<file path="config.mk">
export PLATFORM = ihp-sg13g2
export DESIGN_NAME = bus_port_mux
export DESIGN_NICKNAME = d
export VERILOG_FILES = /design/src/rtl/bus_port_mux_pkg.sv /design/src/rtl/bus_port_mux_timeout.sv /design/src/rtl/bus_port_mux.sv
export SDC_FILE = /design/constraint.sdc
export NUM_CORES = 1
export LEC_CHECK = 0
export BUFFER_PORTS_ARGS = -buffer_cell sg13g2_buf_2
export CORE_ASPECT_RATIO = 0.7
export CORE_MARGIN = 20
export CORE_UTILIZATION = 42
export DETAILED_ROUTE_END_ITERATION = 8
export PLACE_DENSITY = 0.83
export SYNTH_ARGS = -nofsm -noshare
export SYNTH_HDL_FRONTEND = slang
export SYNTH_SLANG_ARGS = --single-unit
</file>
<file path="constraint.sdc">
create_clock -name clk_i -period 2.7 [get_ports clk_i]
set_clock_uncertainty 0.2 [all_clocks]
set_input_delay 0.405 -clock clk_i [delete_from_list [all_inputs] [get_ports clk_i]]
set_output_delay 0.405 -clock clk_i [all_outputs]
set_load 0.01 [all_outputs]
</file>
<file path="src/rtl/bus_port_mux_pkg.sv">
// Shared types and constants for the bus port multiplexer: the FSM state
// encoding, the data returned on a timed-out transaction and the default
// response timeout.
package bus_port_mux_pkg;

  typedef enum logic [1:0] {
    ST_IDLE     = 2'd0,
    ST_ISSUE    = 2'd1,
    ST_WAIT_RSP = 2'd2
  } state_e;

  // Read data returned on a timed-out transaction (truncated to DATA_WIDTH at use).
  localparam logic [31:0] ERR_DATA = 32'hDEAD_BEEF;

  localparam int DEFAULT_TIMEOUT_CYCLES = 255;

endpackage

</file>
<file path="src/rtl/bus_port_mux_timeout.sv">
// Response timeout counter for bus_port_mux. It counts cycles while run_i is
// high and raises expired_o once TIMEOUT_CYCLES cycles have elapsed since
// run_i rose. The count restarts from zero every time run_i rises. Only
// instantiated when BUS_PORT_MUX_TIMEOUT_EN is defined.
module bus_port_mux_timeout
  import bus_port_mux_pkg::*;
#(
  parameter int TIMEOUT_CYCLES = DEFAULT_TIMEOUT_CYCLES
) (
  input  logic clk_i,
  input  logic reset_i,
  input  logic run_i,
  output logic expired_o
);

  localparam int CNT_W = $clog2(TIMEOUT_CYCLES + 1);
  localparam logic [CNT_W-1:0] LIMIT = CNT_W'(TIMEOUT_CYCLES);

  logic [CNT_W-1:0] cnt_q, cnt_d;

  // Count up while running and saturate at the limit; idle cycles clear the count.
  // NOTE: combinational blocks assign a default first so no path can infer a latch.
  always_comb begin
    cnt_d = '0;
    if (run_i) begin
      cnt_d = (cnt_q == LIMIT) ? cnt_q : cnt_q + 1'b1;
    end
  end

  // Counter register.
  // NOTE: clocked blocks use non-blocking assignments so every register samples pre-edge values.
  always_ff @(posedge clk_i or posedge reset_i) begin
    if (reset_i) begin
      cnt_q <= '0;
    end else begin
      cnt_q <= cnt_d;
    end
  end

  assign expired_o = run_i && (cnt_q == LIMIT);

endmodule

</file>
<file path="src/rtl/bus_port_mux.sv">
// Multiplexes PORT_COUNT requesting ports onto one downstream request/response
// channel with a single outstanding transaction. Port selection is done by an
// external round-robin arbiter: this block publishes the requesting ports on
// arb_ready_list_o while idle and accepts the port named by arb_selected_id_i.
// Optional feature: define BUS_PORT_MUX_TIMEOUT_EN to terminate a transaction
// with an error response after TIMEOUT_CYCLES cycles in WAIT_RSP.
module bus_port_mux
  import bus_port_mux_pkg::*;
#(
  parameter int PORT_COUNT     = 4,
  parameter int ADDR_WIDTH     = 32,
  parameter int DATA_WIDTH     = 32,
  parameter int TIMEOUT_CYCLES = DEFAULT_TIMEOUT_CYCLES,
  parameter int PORT_ID_WIDTH  = $clog2(PORT_COUNT)
) (
  input  logic                                  clk_i,
  input  logic                                  reset_i,
  input  logic [PORT_COUNT-1:0]                 req_valid_i,
  input  logic [PORT_COUNT-1:0][ADDR_WIDTH-1:0] req_addr_i,
  input  logic [PORT_COUNT-1:0]                 req_we_i,
  input  logic [PORT_COUNT-1:0][DATA_WIDTH-1:0] req_wdata_i,
  output logic [PORT_COUNT-1:0]                 req_ready_o,
  output logic [PORT_COUNT-1:0]                 rsp_valid_o,
  output logic [DATA_WIDTH-1:0]                 rsp_rdata_o,
  output logic                                  rsp_err_o,
  output logic [PORT_COUNT-1:0]                 arb_ready_list_o,
  input  logic [PORT_ID_WIDTH-1:0]              arb_selected_id_i,
  output logic                                  m_req_valid_o,
  input  logic                                  m_req_ready_i,
  output logic [ADDR_WIDTH-1:0]                 m_addr_o,
  output logic                                  m_we_o,
  output logic [DATA_WIDTH-1:0]                 m_wdata_o,
  input  logic                                  m_rsp_valid_i,
  input  logic [DATA_WIDTH-1:0]                 m_rdata_i
);

  state_e                   state_q, state_d;
  logic [PORT_ID_WIDTH-1:0] owner_q, owner_d;
  logic [ADDR_WIDTH-1:0]    addr_q, addr_d;
  logic                     we_q, we_d;
  logic [DATA_WIDTH-1:0]    wdata_q, wdata_d;

  logic sel_in_range_w;
  logic grant_w;
  logic wait_done_w;

  // The arbiter's choice is only honoured if it names a real port that is still requesting.
  assign sel_in_range_w = int'(arb_selected_id_i) < PORT_COUNT;
  assign grant_w        = !reset_i && (state_q == ST_IDLE) && sel_in_range_w &&
                          req_valid_i[arb_selected_id_i];

`ifdef BUS_PORT_MUX_TIMEOUT_EN
  localparam logic [DATA_WIDTH-1:0] ERR_DATA_W = DATA_WIDTH'(ERR_DATA);

  logic timeout_w;

  bus_port_mux_timeout #(
    .TIMEOUT_CYCLES(TIMEOUT_CYCLES)
  ) u_timeout (
    .clk_i    (clk_i),
    .reset_i  (reset_i),
    .run_i    (state_q == ST_WAIT_RSP),
    .expired_o(timeout_w)
  );

  assign wait_done_w = m_rsp_valid_i || timeout_w;
`else
  assign wait_done_w = m_rsp_valid_i;
`endif

  // State and transaction registers; the payload is captured only on a grant.
  always_ff @(posedge clk_i or posedge reset_i) begin
    if (reset_i) begin
      state_q <= ST_IDLE;
      owner_q <= '0;
      addr_q  <= '0;
      we_q    <= 1'b0;
      wdata_q <= '0;
    end else begin
      state_q <= state_d;
      owner_q <= owner_d;
      addr_q  <= addr_d;
      we_q    <= we_d;
      wdata_q <= wdata_d;
    end
  end

  // Next state: grant in IDLE, hand off in ISSUE, finish on response (or timeout).
  always_comb begin
    state_d = state_q;
    owner_d = owner_q;
    addr_d  = addr_q;
    we_d    = we_q;
    wdata_d = wdata_q;
    case (state_q)
      ST_IDLE: begin
        if (grant_w) begin
          state_d = ST_ISSUE;
          owner_d = arb_selected_id_i;
          addr_d  = req_addr_i[arb_selected_id_i];
          we_d    = req_we_i[arb_selected_id_i];
          wdata_d = req_wdata_i[arb_selected_id_i];
        end
      end
      ST_ISSUE: begin
        if (m_req_ready_i) begin
          state_d = ST_WAIT_RSP;
        end
      end
      ST_WAIT_RSP: begin
        if (wait_done_w) begin
          state_d = ST_IDLE;
        end
      end
      default: state_d = ST_IDLE;
    endcase
  end

  // Outputs: all handshakes are combinational from state; a real response beats a timeout.
  always_comb begin
    req_ready_o      = '0;
    rsp_valid_o      = '0;
    rsp_rdata_o      = '0;
    rsp_err_o        = 1'b0;
    arb_ready_list_o = '0;
    m_req_valid_o    = 1'b0;
    if (!reset_i) begin
      case (state_q)
        ST_IDLE: begin
          arb_ready_list_o = req_valid_i;
          if (grant_w) begin
            req_ready_o[arb_selected_id_i] = 1'b1;
          end
        end
        ST_ISSUE: begin
          m_req_valid_o = 1'b1;
        end
        ST_WAIT_RSP: begin
          if (m_rsp_valid_i) begin
            rsp_valid_o[owner_q] = 1'b1;
            rsp_rdata_o          = m_rdata_i;
          end
`ifdef BUS_PORT_MUX_TIMEOUT_EN
          else if (timeout_w) begin
            rsp_valid_o[owner_q] = 1'b1;
            rsp_rdata_o          = ERR_DATA_W;
            rsp_err_o            = 1'b1;
          end
`endif
        end
        default: ;
      endcase
    end
  end

  // Payload registers are zero in reset, so the downstream bus reads zero too.
  assign m_addr_o  = addr_q;
  assign m_we_o    = we_q;
  assign m_wdata_o = wdata_q;

endmodule

</file>
==> results of run 1 <==
worst paths after layout:
| kind | startpoint | endpoint | cells after the start |
|---|---|---|---|
| max | state_q[0] | rsp_rdata_o[31] | 6 |
| min | m_req_ready_i | state_q[0] | 2 |
| max reg2reg | state_q[0] | m_wdata_o[10] | 5 |
| min reg2reg | m_wdata_o[12] | m_wdata_o[12] | 1 |
| max in group asynchronous | reset_i | m_wdata_o[5] | 4 |
| min in group asynchronous | reset_i | state_q[1] | 2 |
where the power goes:
group / internal, mW / switching (mW)
registers: 2.06 / 0.174
logic: 0.763 / 0.542
clock network: 0.896 / 0.365
total: 3.72 / 1.08
cells in the final DEF (no fill, tap or decap), drive strengths merged, types with 3 or more instances in the layout:
cell,instances
mux2,68
mux4,66
nor3,5
and3,5
and2,36
o21ai,3
inv,16
dfrbpq,69
buf,476
layout make-up:
cell class,count,area [um2]
Sequential cell,69,3380
Inverter,5,27.2
Multi-Input combinational cell,192,4310
Tie cell,1,7.26
Clock buffer,17,749
Fill cell,849,6280
Timing Repair Buffer,459,4080
Clock inverter,11,59.9
flip-flops by register name, indices dropped and copies added, names as in the netlist:
| signal | count |
|---|---|
| m_addr_o | 32 |
| m_we_o | 1 |
| m_wdata_o | 32 |
| owner_q | 2 |
| state_q | 2 |
stage by stage:
stage          instances  setup slack [ps]   util  hold slack [ps]  cell area, um2
2_1_floorplan        296               683      -              107            8170
3_3_place_gp         726               818  0.625              108           11800
3_5_place_dp         726               769  0.625              111           11800
4_1_cts              754               787  0.668             76.2           12600
5_1_grt              754               685  0.668             67.2           12600
6_report             754               771  0.668             90.0           12600
cells by family (layout without fill, tap and decap cells):
logic type             after synthesis  after routing  share of synthesized area
other                                1              1                   0.000888
and+or+nand+nor                     53             53                     0.0622
DFF                                 69             69                      0.414
muxes                              134            134                      0.459
buffers and inverters               34            492                     0.0586
AOI/OAI and AO/OA                    5              5                    0.00599
metal layers:
layer | share of wire | track usage
Metal2 | 0.51 | 0.275
Metal3 | 0.47 | 0.186
Metal4 | 0.022 | 0.00239
Metal5 | 0 | 0
critical path, stage by stage (launching register included):
cell and delay [ps]:
dfrbpq_1 210, nor2_1 100, and3_1 170, buf_1 160, buf_1 180, and2_1 120, buf_2 90
==> flow_metrics.tcl, run 1 <==
set metrics [dict create \
    status "finished, violations left" \
    violations "fanout limit" \
    cts_setup_buffers 0 \
    syn_avg_cell_area_um2 27.6 \
    drv_slew 0 \
    p_total_mw 4.80 \
    coreArea_um2 18900 \
    fin_setup_tns_ps 0 \
    finalSetupViolations 0 \
    dr.pass1.iters 4 \
    ant_nets 0 \
    power_density_nw_per_um2 381 \
    startpoint_type "flop" \
    rsz0062_at_grt "no" \
    peakVddDrop_mv 6.09 \
    ios 413 \
    port_buffers 411 \
    cp.required_ps 2100 \
    postRouteWirelength_um 28700 \
    drive_gt1_frac 0.574 \
    dieArea_um2 32400 \
    drtIter0Drc 181 \
    root_buffer "buf_8" \
    route.metal4.wl_um 633 \
    critPathCaptureType "output pin" \
    ys_types 22 \
    syn_to_final_growth_pct 54.3 \
    clk_latency_ps 290 \
    viasPerCell 5.75 \
    yosys_warnings 1 \
    yosys-top-cells-area "dfrbpq_1 (41%), mux4_1 (31%), mux2_1 (15%)" \
    drv_cap 0 \
    slew_headroom 0.843 \
    ff2ff_setup_slack_ps 1120 \
    rows 30 \
    cts_tree "done" \
    grt_start_max_net_pins 17 \
    antenna_found_initial 0 \
    leakage_nw 514 \
    tightest_slew_ps 394 \
    initial_utilization 0.433 \
    clkTransAtPathRegs_ps 30 \
    avgRoutedWirePerCell_um 38.1 \
    clock.fmax_mhz 519 \
    dpl.hpwl_um 25600 \
    ctsResizeCount 0 \
    route.metal3.wl_um 13400 \
    grt_pass1_vias 4759 \
    die_h_um 157 \
    drv_fanout 1 \
    synth_common_cells "dfrbpq_1 (69), mux2_1 (68), mux4_1 (66)" \
    ys.flop_type "dfrbpq_1" \
    die_w_um 207 \
    crit_fanout 8 \
    grt_pass1_wl_um 39600 \
    synth_area_um2 8170 \
    path_class "reg -> out" \
    cts.htree.levels 4 \
    drt-metal2-wl_um 14700 \
    vias 4332 \
    drc 0 \
    yosys.area.top_type "dfrbpq_1" \
    hold_buffers 0 \
    fin_crit_ps 1930 \
    cts_buffers 17 \
    overflow 0 \
    gp_congestion 0.682 \
    synth_nets 598 \
    crit_arrival_ps 1320 \
    taps 0 \
    grtUsageTotal 0.113 \
    min_period_over_period 0.714 \
    syn_inst 296 \
    cts_buffer_depth 2 \
    yosysMostFrequentCell "dfrbpq_1" \
    ys_seq_elements 69 \
    min_path_type "in -> reg" \
    hold_violations 0 \
    synth_seq_area_share 0.414 \
    antenna_cells 0 \
    nets 1047 \
    cts_sinks 69 \
    synth_top_area_share 0.414 \
]
(Power assumes the default switching activity.)
==> inputs of run 2 (changes only) <==
--- a/config.mk
+++ b/config.mk
@@ -8,9 +8,9 @@
 export BUFFER_PORTS_ARGS = -buffer_cell sg13g2_buf_2
 export CORE_ASPECT_RATIO = 0.7
 export CORE_MARGIN = 20
-export CORE_UTILIZATION = 42
+export CORE_UTILIZATION = 38
 export DETAILED_ROUTE_END_ITERATION = 8
-export PLACE_DENSITY = 0.83
+export PLACE_DENSITY = 0.79
 export SYNTH_ARGS = -nofsm -noshare
 export SYNTH_HDL_FRONTEND = slang
 export SYNTH_SLANG_ARGS = --single-unit
==> constraint.sdc (replaced) <==
create_clock -name clk_i -period 1.6 [get_ports clk_i]
set_clock_uncertainty 0.2 [all_clocks]
set_input_delay 0.24 -clock clk_i [delete_from_list [all_inputs] [get_ports clk_i]]
set_output_delay 0.24 -clock clk_i [all_outputs]
set_load 0.01 [all_outputs]
==> flow_metrics.tcl, run 2 (same netlist as run 1, synthesis figures left out) <==
set metrics [dict create \
    min_path_type "in -> reg" \
    fillCellCount 997 \
    path_class "reg -> out" \
    vias 4349 \
    peakVddDrop_mv 9.33 \
    gp_congestion 0.658 \
    fin_setup_tns_ps 0 \
    dieArea_um2 35000 \
    overflow 0 \
    rsz0062_at_grt "no" \
    fin_util 0.627 \
    leakage_nw 599 \
    grt_start_max_net_pins 17 \
    grt_pass1_vias 4877 \
    viasPerCell 5.67 \
    cts_tree "done" \
    final_area_um2 12800 \
    drv_slew 0 \
    drc 0 \
    nets 1060 \
    cts_buffers 17 \
    p_total_mw 8.15 \
    fin_crit_ps 1540 \
    path_cells "nor2_2 -> and3_2 -> buf_2 -> and2_1 -> buf_2" \
    slew_headroom 0.843 \
    tightest_slew_ps 395 \
    clkTransAtPathRegs_ps 30 \
    startpoint_type "flop" \
    min_period_over_period 0.962 \
    initial_utilization 0.399 \
    violations "fanout limit" \
    power_density_nw_per_um2 635 \
    die_h_um 163 \
    syn_to_final_growth_pct 57.1 \
    hold_slack_ps 94.5 \
    cts.htree.levels 4 \
    drv_cap 0 \
    coreArea_um2 20500 \
    hold_violations 0 \
    cpMostUsedCell "buf_2" \
    ios 413 \
    critPathCaptureType "output pin" \
    cts_sinks 69 \
    crit_slowest_cell "dfrbpq_1" \
    taps 0 \
    cts_buffer_depth 2 \
    pre_cts_ws_ps 52.3 \
    ant_nets 0 \
    dr.pass1.iters 4 \
    finalSetupViolations 0 \
    cp.required_ps 1160 \
    crit_arrival_ps 1100 \
    postRouteWirelength_um 29800 \
    dp.cells 735 \
    final_cells 767 \
    crit_fanout 7 \
    max_stage_delay_ps 220 \
    drtIter0Drc 188 \
    antenna_cells 0 \
    antenna_found_initial 0 \
    die_w_um 215 \
    final_cell_mix "buf_2 (424), dfrbpq_1 (69), mux2_1 (68), mux4_1 (66)" \
    layout_commonest_cell "buf_2" \
    grtUsageTotal 0.108 \
    root_buffer "buf_8" \
    port_buffers 411 \
    postPlaceCellArea_um2 12000 \
    avgRoutedWirePerCell_um 38.8 \
    rows 31 \
    clock.fmax_mhz 650 \
    drv_fanout 1 \
    fin_ws_ps 61.5 \
    clk_latency_ps 290 \
    drive_gt1_frac 0.595 \
    grt_pass1_wl_um 41000 \
    status "finished, violations left" \
    dpl.hpwl_um 26400 \
]
-- run 2: cell count changes in the layout (fill, tap and decap cells not counted), moves of 2 or more --
cell           delta
buf_2            +10
buf_4             +8
buf_1             -9
dlygate4sd3_1     +2
buf_8             +2
-- run 2: worst paths after layout --
path	from	cells after the start	slack (ps)	end
setup reg to reg	state_q[1]	6	200	m_addr_o[15]
hold / removal	req_wdata_i[81]	3	90	m_wdata_o[17]
setup / recovery	state_q[0]	5	60	rsp_rdata_o[13]
hold reg to reg	m_wdata_o[17]	1	110	m_wdata_o[17]
min in group asynchronous	reset_i	2	100	m_wdata_o[0]
max in group asynchronous	reset_i	4	800	state_q[1]
-- run 2: critical path: cells and delay by family (launching register included) --
| family | cells | cell delay, ps |
|---|---|---|
| and+or+nand+nor | 3 | 370 |
| DFF | 1 | 220 |
| buffers and inverters | 2 | 210 |
-- run 2: cell type report --
cell class	instances	area, um2	share of cell area
Clock inverter	11	59.9	0.00466
Inverter	5	29.0	0.00226
Timing Repair Buffer	472	4300	0.335
Clock buffer	17	749	0.0584
Sequential cell	69	3380	0.263
Tie cell	1	7.26	0.000565
Multi-Input combinational cell	192	4310	0.336
-- run 2: routing by layer --
layer | up-vias | global-route usage | wire [um]
Metal5 | - | 0.000604 | 36
Metal2 | 2053 | 0.256 | 15000
Metal4 | 2 | 0.00305 | 528
Metal1 | 2218 | - | -
Metal3 | 76 | 0.181 | 14200
-- run 2: what timing repair did --
item / in CTS / in global routing
resized for setup: 2 / 5
setup endpoints to repair: 12 / 36
hold buffers: 2 / 0
setup buffers: 0 / 2
hold endpoints to repair: 2 / 0
pin swaps: 0 / 2
-- run 2: power by group --
part,switching [mW],total [mW],internal (mW)
registers,0.303,3.78,3.47
logic,0.931,2.25,1.31
clock network,0.612,2.13,1.51
==> inputs of run 3 (changes only) <==
--- a/config.mk
+++ b/config.mk
@@ -6,11 +6,11 @@
 export NUM_CORES = 1
 export LEC_CHECK = 0
 export BUFFER_PORTS_ARGS = -buffer_cell sg13g2_buf_2
-export CORE_ASPECT_RATIO = 0.7
+export CAP_MARGIN = 5
 export CORE_MARGIN = 20
 export CORE_UTILIZATION = 38
 export DETAILED_ROUTE_END_ITERATION = 8
-export PLACE_DENSITY = 0.79
+export PLACE_DENSITY = 0.9
 export SYNTH_ARGS = -nofsm -noshare
 export SYNTH_HDL_FRONTEND = slang
 export SYNTH_SLANG_ARGS = --single-unit
==> flow_metrics.tcl, run 3 (same netlist as run 1, synthesis figures left out) <==
set metrics [dict create \
    startpoint_type "flop" \
    cts.htree.levels 4 \
    status "finished, violations left" \
    final_cell_mix "buf_2 (424), mux2_1 (68), dfrbpq_1 (67), mux4_1 (66), buf_1 (38)" \
    power_switching_mw 1.87 \
    pre_cts_ws_ps 63.3 \
    rows 38 \
    coreArea_um2 21000 \
    port_buffers 411 \
    die_h_um 187 \
    dpl.hpwl_um 25800 \
    fin_util 0.616 \
    postPlaceCellArea_um2 12000 \
    ant_nets 0 \
    peakVddDrop_mv 8.74 \
    taps 0 \
    r2r_cells 7 \
    antenna_cells 0 \
    clock.fmax_mhz 660 \
    ios 413 \
    hold_violations 0 \
    ff2ff_setup_slack_ps 210 \
    leakage_nw 629 \
    postRouteWirelength_um 29200 \
    cts_sinks 69 \
    violations "fanout limit" \
    cts_tree "done" \
    syn_to_final_growth_pct 58.5 \
    final_area_um2 12900 \
    final_cells 774 \
    max_stage_delay_ps 200 \
    fillCellCount 1040 \
    drive_gt1_frac 0.599 \
    p_sw_frac 0.229 \
    avgRoutedWirePerCell_um 37.7 \
    top_usage_layer "Metal2" \
    vias 4278 \
    cts_buffer_depth 2 \
    root_buffer "buf_8" \
    overflow 0 \
    clk_latency_ps 290 \
    fin_crit_ps 1520 \
    cts_buffers 17 \
    nets 1067 \
    antenna_found_initial 0 \
    dieArea_um2 34800 \
    p_int_mw 6.32 \
    layout_commonest_cell "buf_2" \
    p_total_mw 8.20 \
    cp.required_ps 1160 \
    finalSetupViolations 0 \
    die_w_um 187 \
    viasPerCell 5.53 \
    dp.cells 739 \
    crit_arrival_ps 1080 \
    critPathCaptureType "output pin" \
    gp_congestion 0.649 \
    grtUsageTotal 0.105 \
    fin_setup_tns_ps 0 \
    grt_start_max_net_pins 17 \
    dr.pass1.iters 4 \
    power_density_nw_per_um2 633 \
    p_seq_frac 0.462 \
    clkTransAtPathRegs_ps 30 \
    grt_pass1_vias 4543 \
    path_class "reg -> out" \
    grtUsagemetal3 0.163 \
    cpMostUsedCell "buf_8" \
    tightest_slew_ps 243 \
    grtUsagemetal4 0.00287 \
    metal2_usage 0.267 \
    drv_fanout 1 \
    drv_cap 0 \
    hold_slack_ps 67.1 \
    grt_pass1_wl_um 39000 \
    crit_slowest_cell "dfrbpq_2" \
    min_period_over_period 0.947 \
    comb_power_share 0.276 \
    power_frac_clock 0.262 \
    min_path_type "in -> async" \
    path_cells "nor2_2 -> and3_2 -> buf_8 -> buf_8 -> and2_1 -> buf_2" \
    reg2reg_from "state_q[0]" \
    slew_headroom 0.903 \
    drtIter0Drc 228 \
    crit_fanout 8 \
    fin_ws_ps 84.0 \
    initial_utilization 0.389 \
    drc 0 \
    rr_endpoint "m_addr_o[12]" \
    drv_slew 0 \
]
-- run 3: cell types whose count changed in the layout (fill, tap and decap cells not counted) --
cell and delta:
and2_1 -1, buf_8 +2, buf_1 +2, and2_2 +1, dfrbpq_1 -2, buf_4 +3
dfrbpq_2 +2
-- run 3: worst max-delay path, delay by kind of cell (launching register included) --
family,cells,cell delay (ps)
buf+inv,3,250
flops,1,200
simple gates,3,330
-- run 3: power by group through the flow --
stage	clock network [mW]	logic, mW	registers (mW)
finish	2.15	2.26	3.79
global route	2.26	2.40	3.85
CTS	2.18	2.26	3.79
detailed placement	0	2.25	3.80
global placement	0	2.18	3.79
floorplan	0	0.954	3.89
-- run 3: worst max path at each step --
stage	from	slack (ps)	to	cells after the start
floorplan	arb_selected_id_i[0]	330	m_wdata_o[10]	7
global placement	arb_selected_id_i[0]	140	m_addr_o[26]	6
detailed placement	arb_selected_id_i[0]	60	m_addr_o[16]	6
CTS	state_q[0]	5	rsp_rdata_o[15]	6
global route	state_q[0]	-10	rsp_rdata_o[7]	5
finish	state_q[0]	80	rsp_rdata_o[15]	6
-- run 3: cell type report --
cell class | instances | area [um2] | area share
Sequential cell | 69 | 3380 | 0.261
Clock buffer | 17 | 749 | 0.0579
Inverter | 5 | 29.0 | 0.00224
Clock inverter | 11 | 59.9 | 0.00462
Timing Repair Buffer | 479 | 4410 | 0.340
Multi-Input combinational cell | 192 | 4310 | 0.333
Tie cell | 1 | 7.26 | 0.000560
-- run 3: routing by layer --
| metal | wire length (um) | vias up |
|---|---|---|
| Metal4 | 613 | 4 |
| Metal3 | 12900 | 93 |
| Metal2 | 15600 | 1953 |
| Metal1 | - | 2228 |
| Metal5 | 14 | - |
-- run 3: what timing repair did --
item                       4_1_cts  5_1_grt
setup endpoints to repair       22       36
hold buffers                     2        0
setup buffers                    2        3
pin swaps                        2        4
gates resized for setup          2        5
hold endpoints to repair         2        0
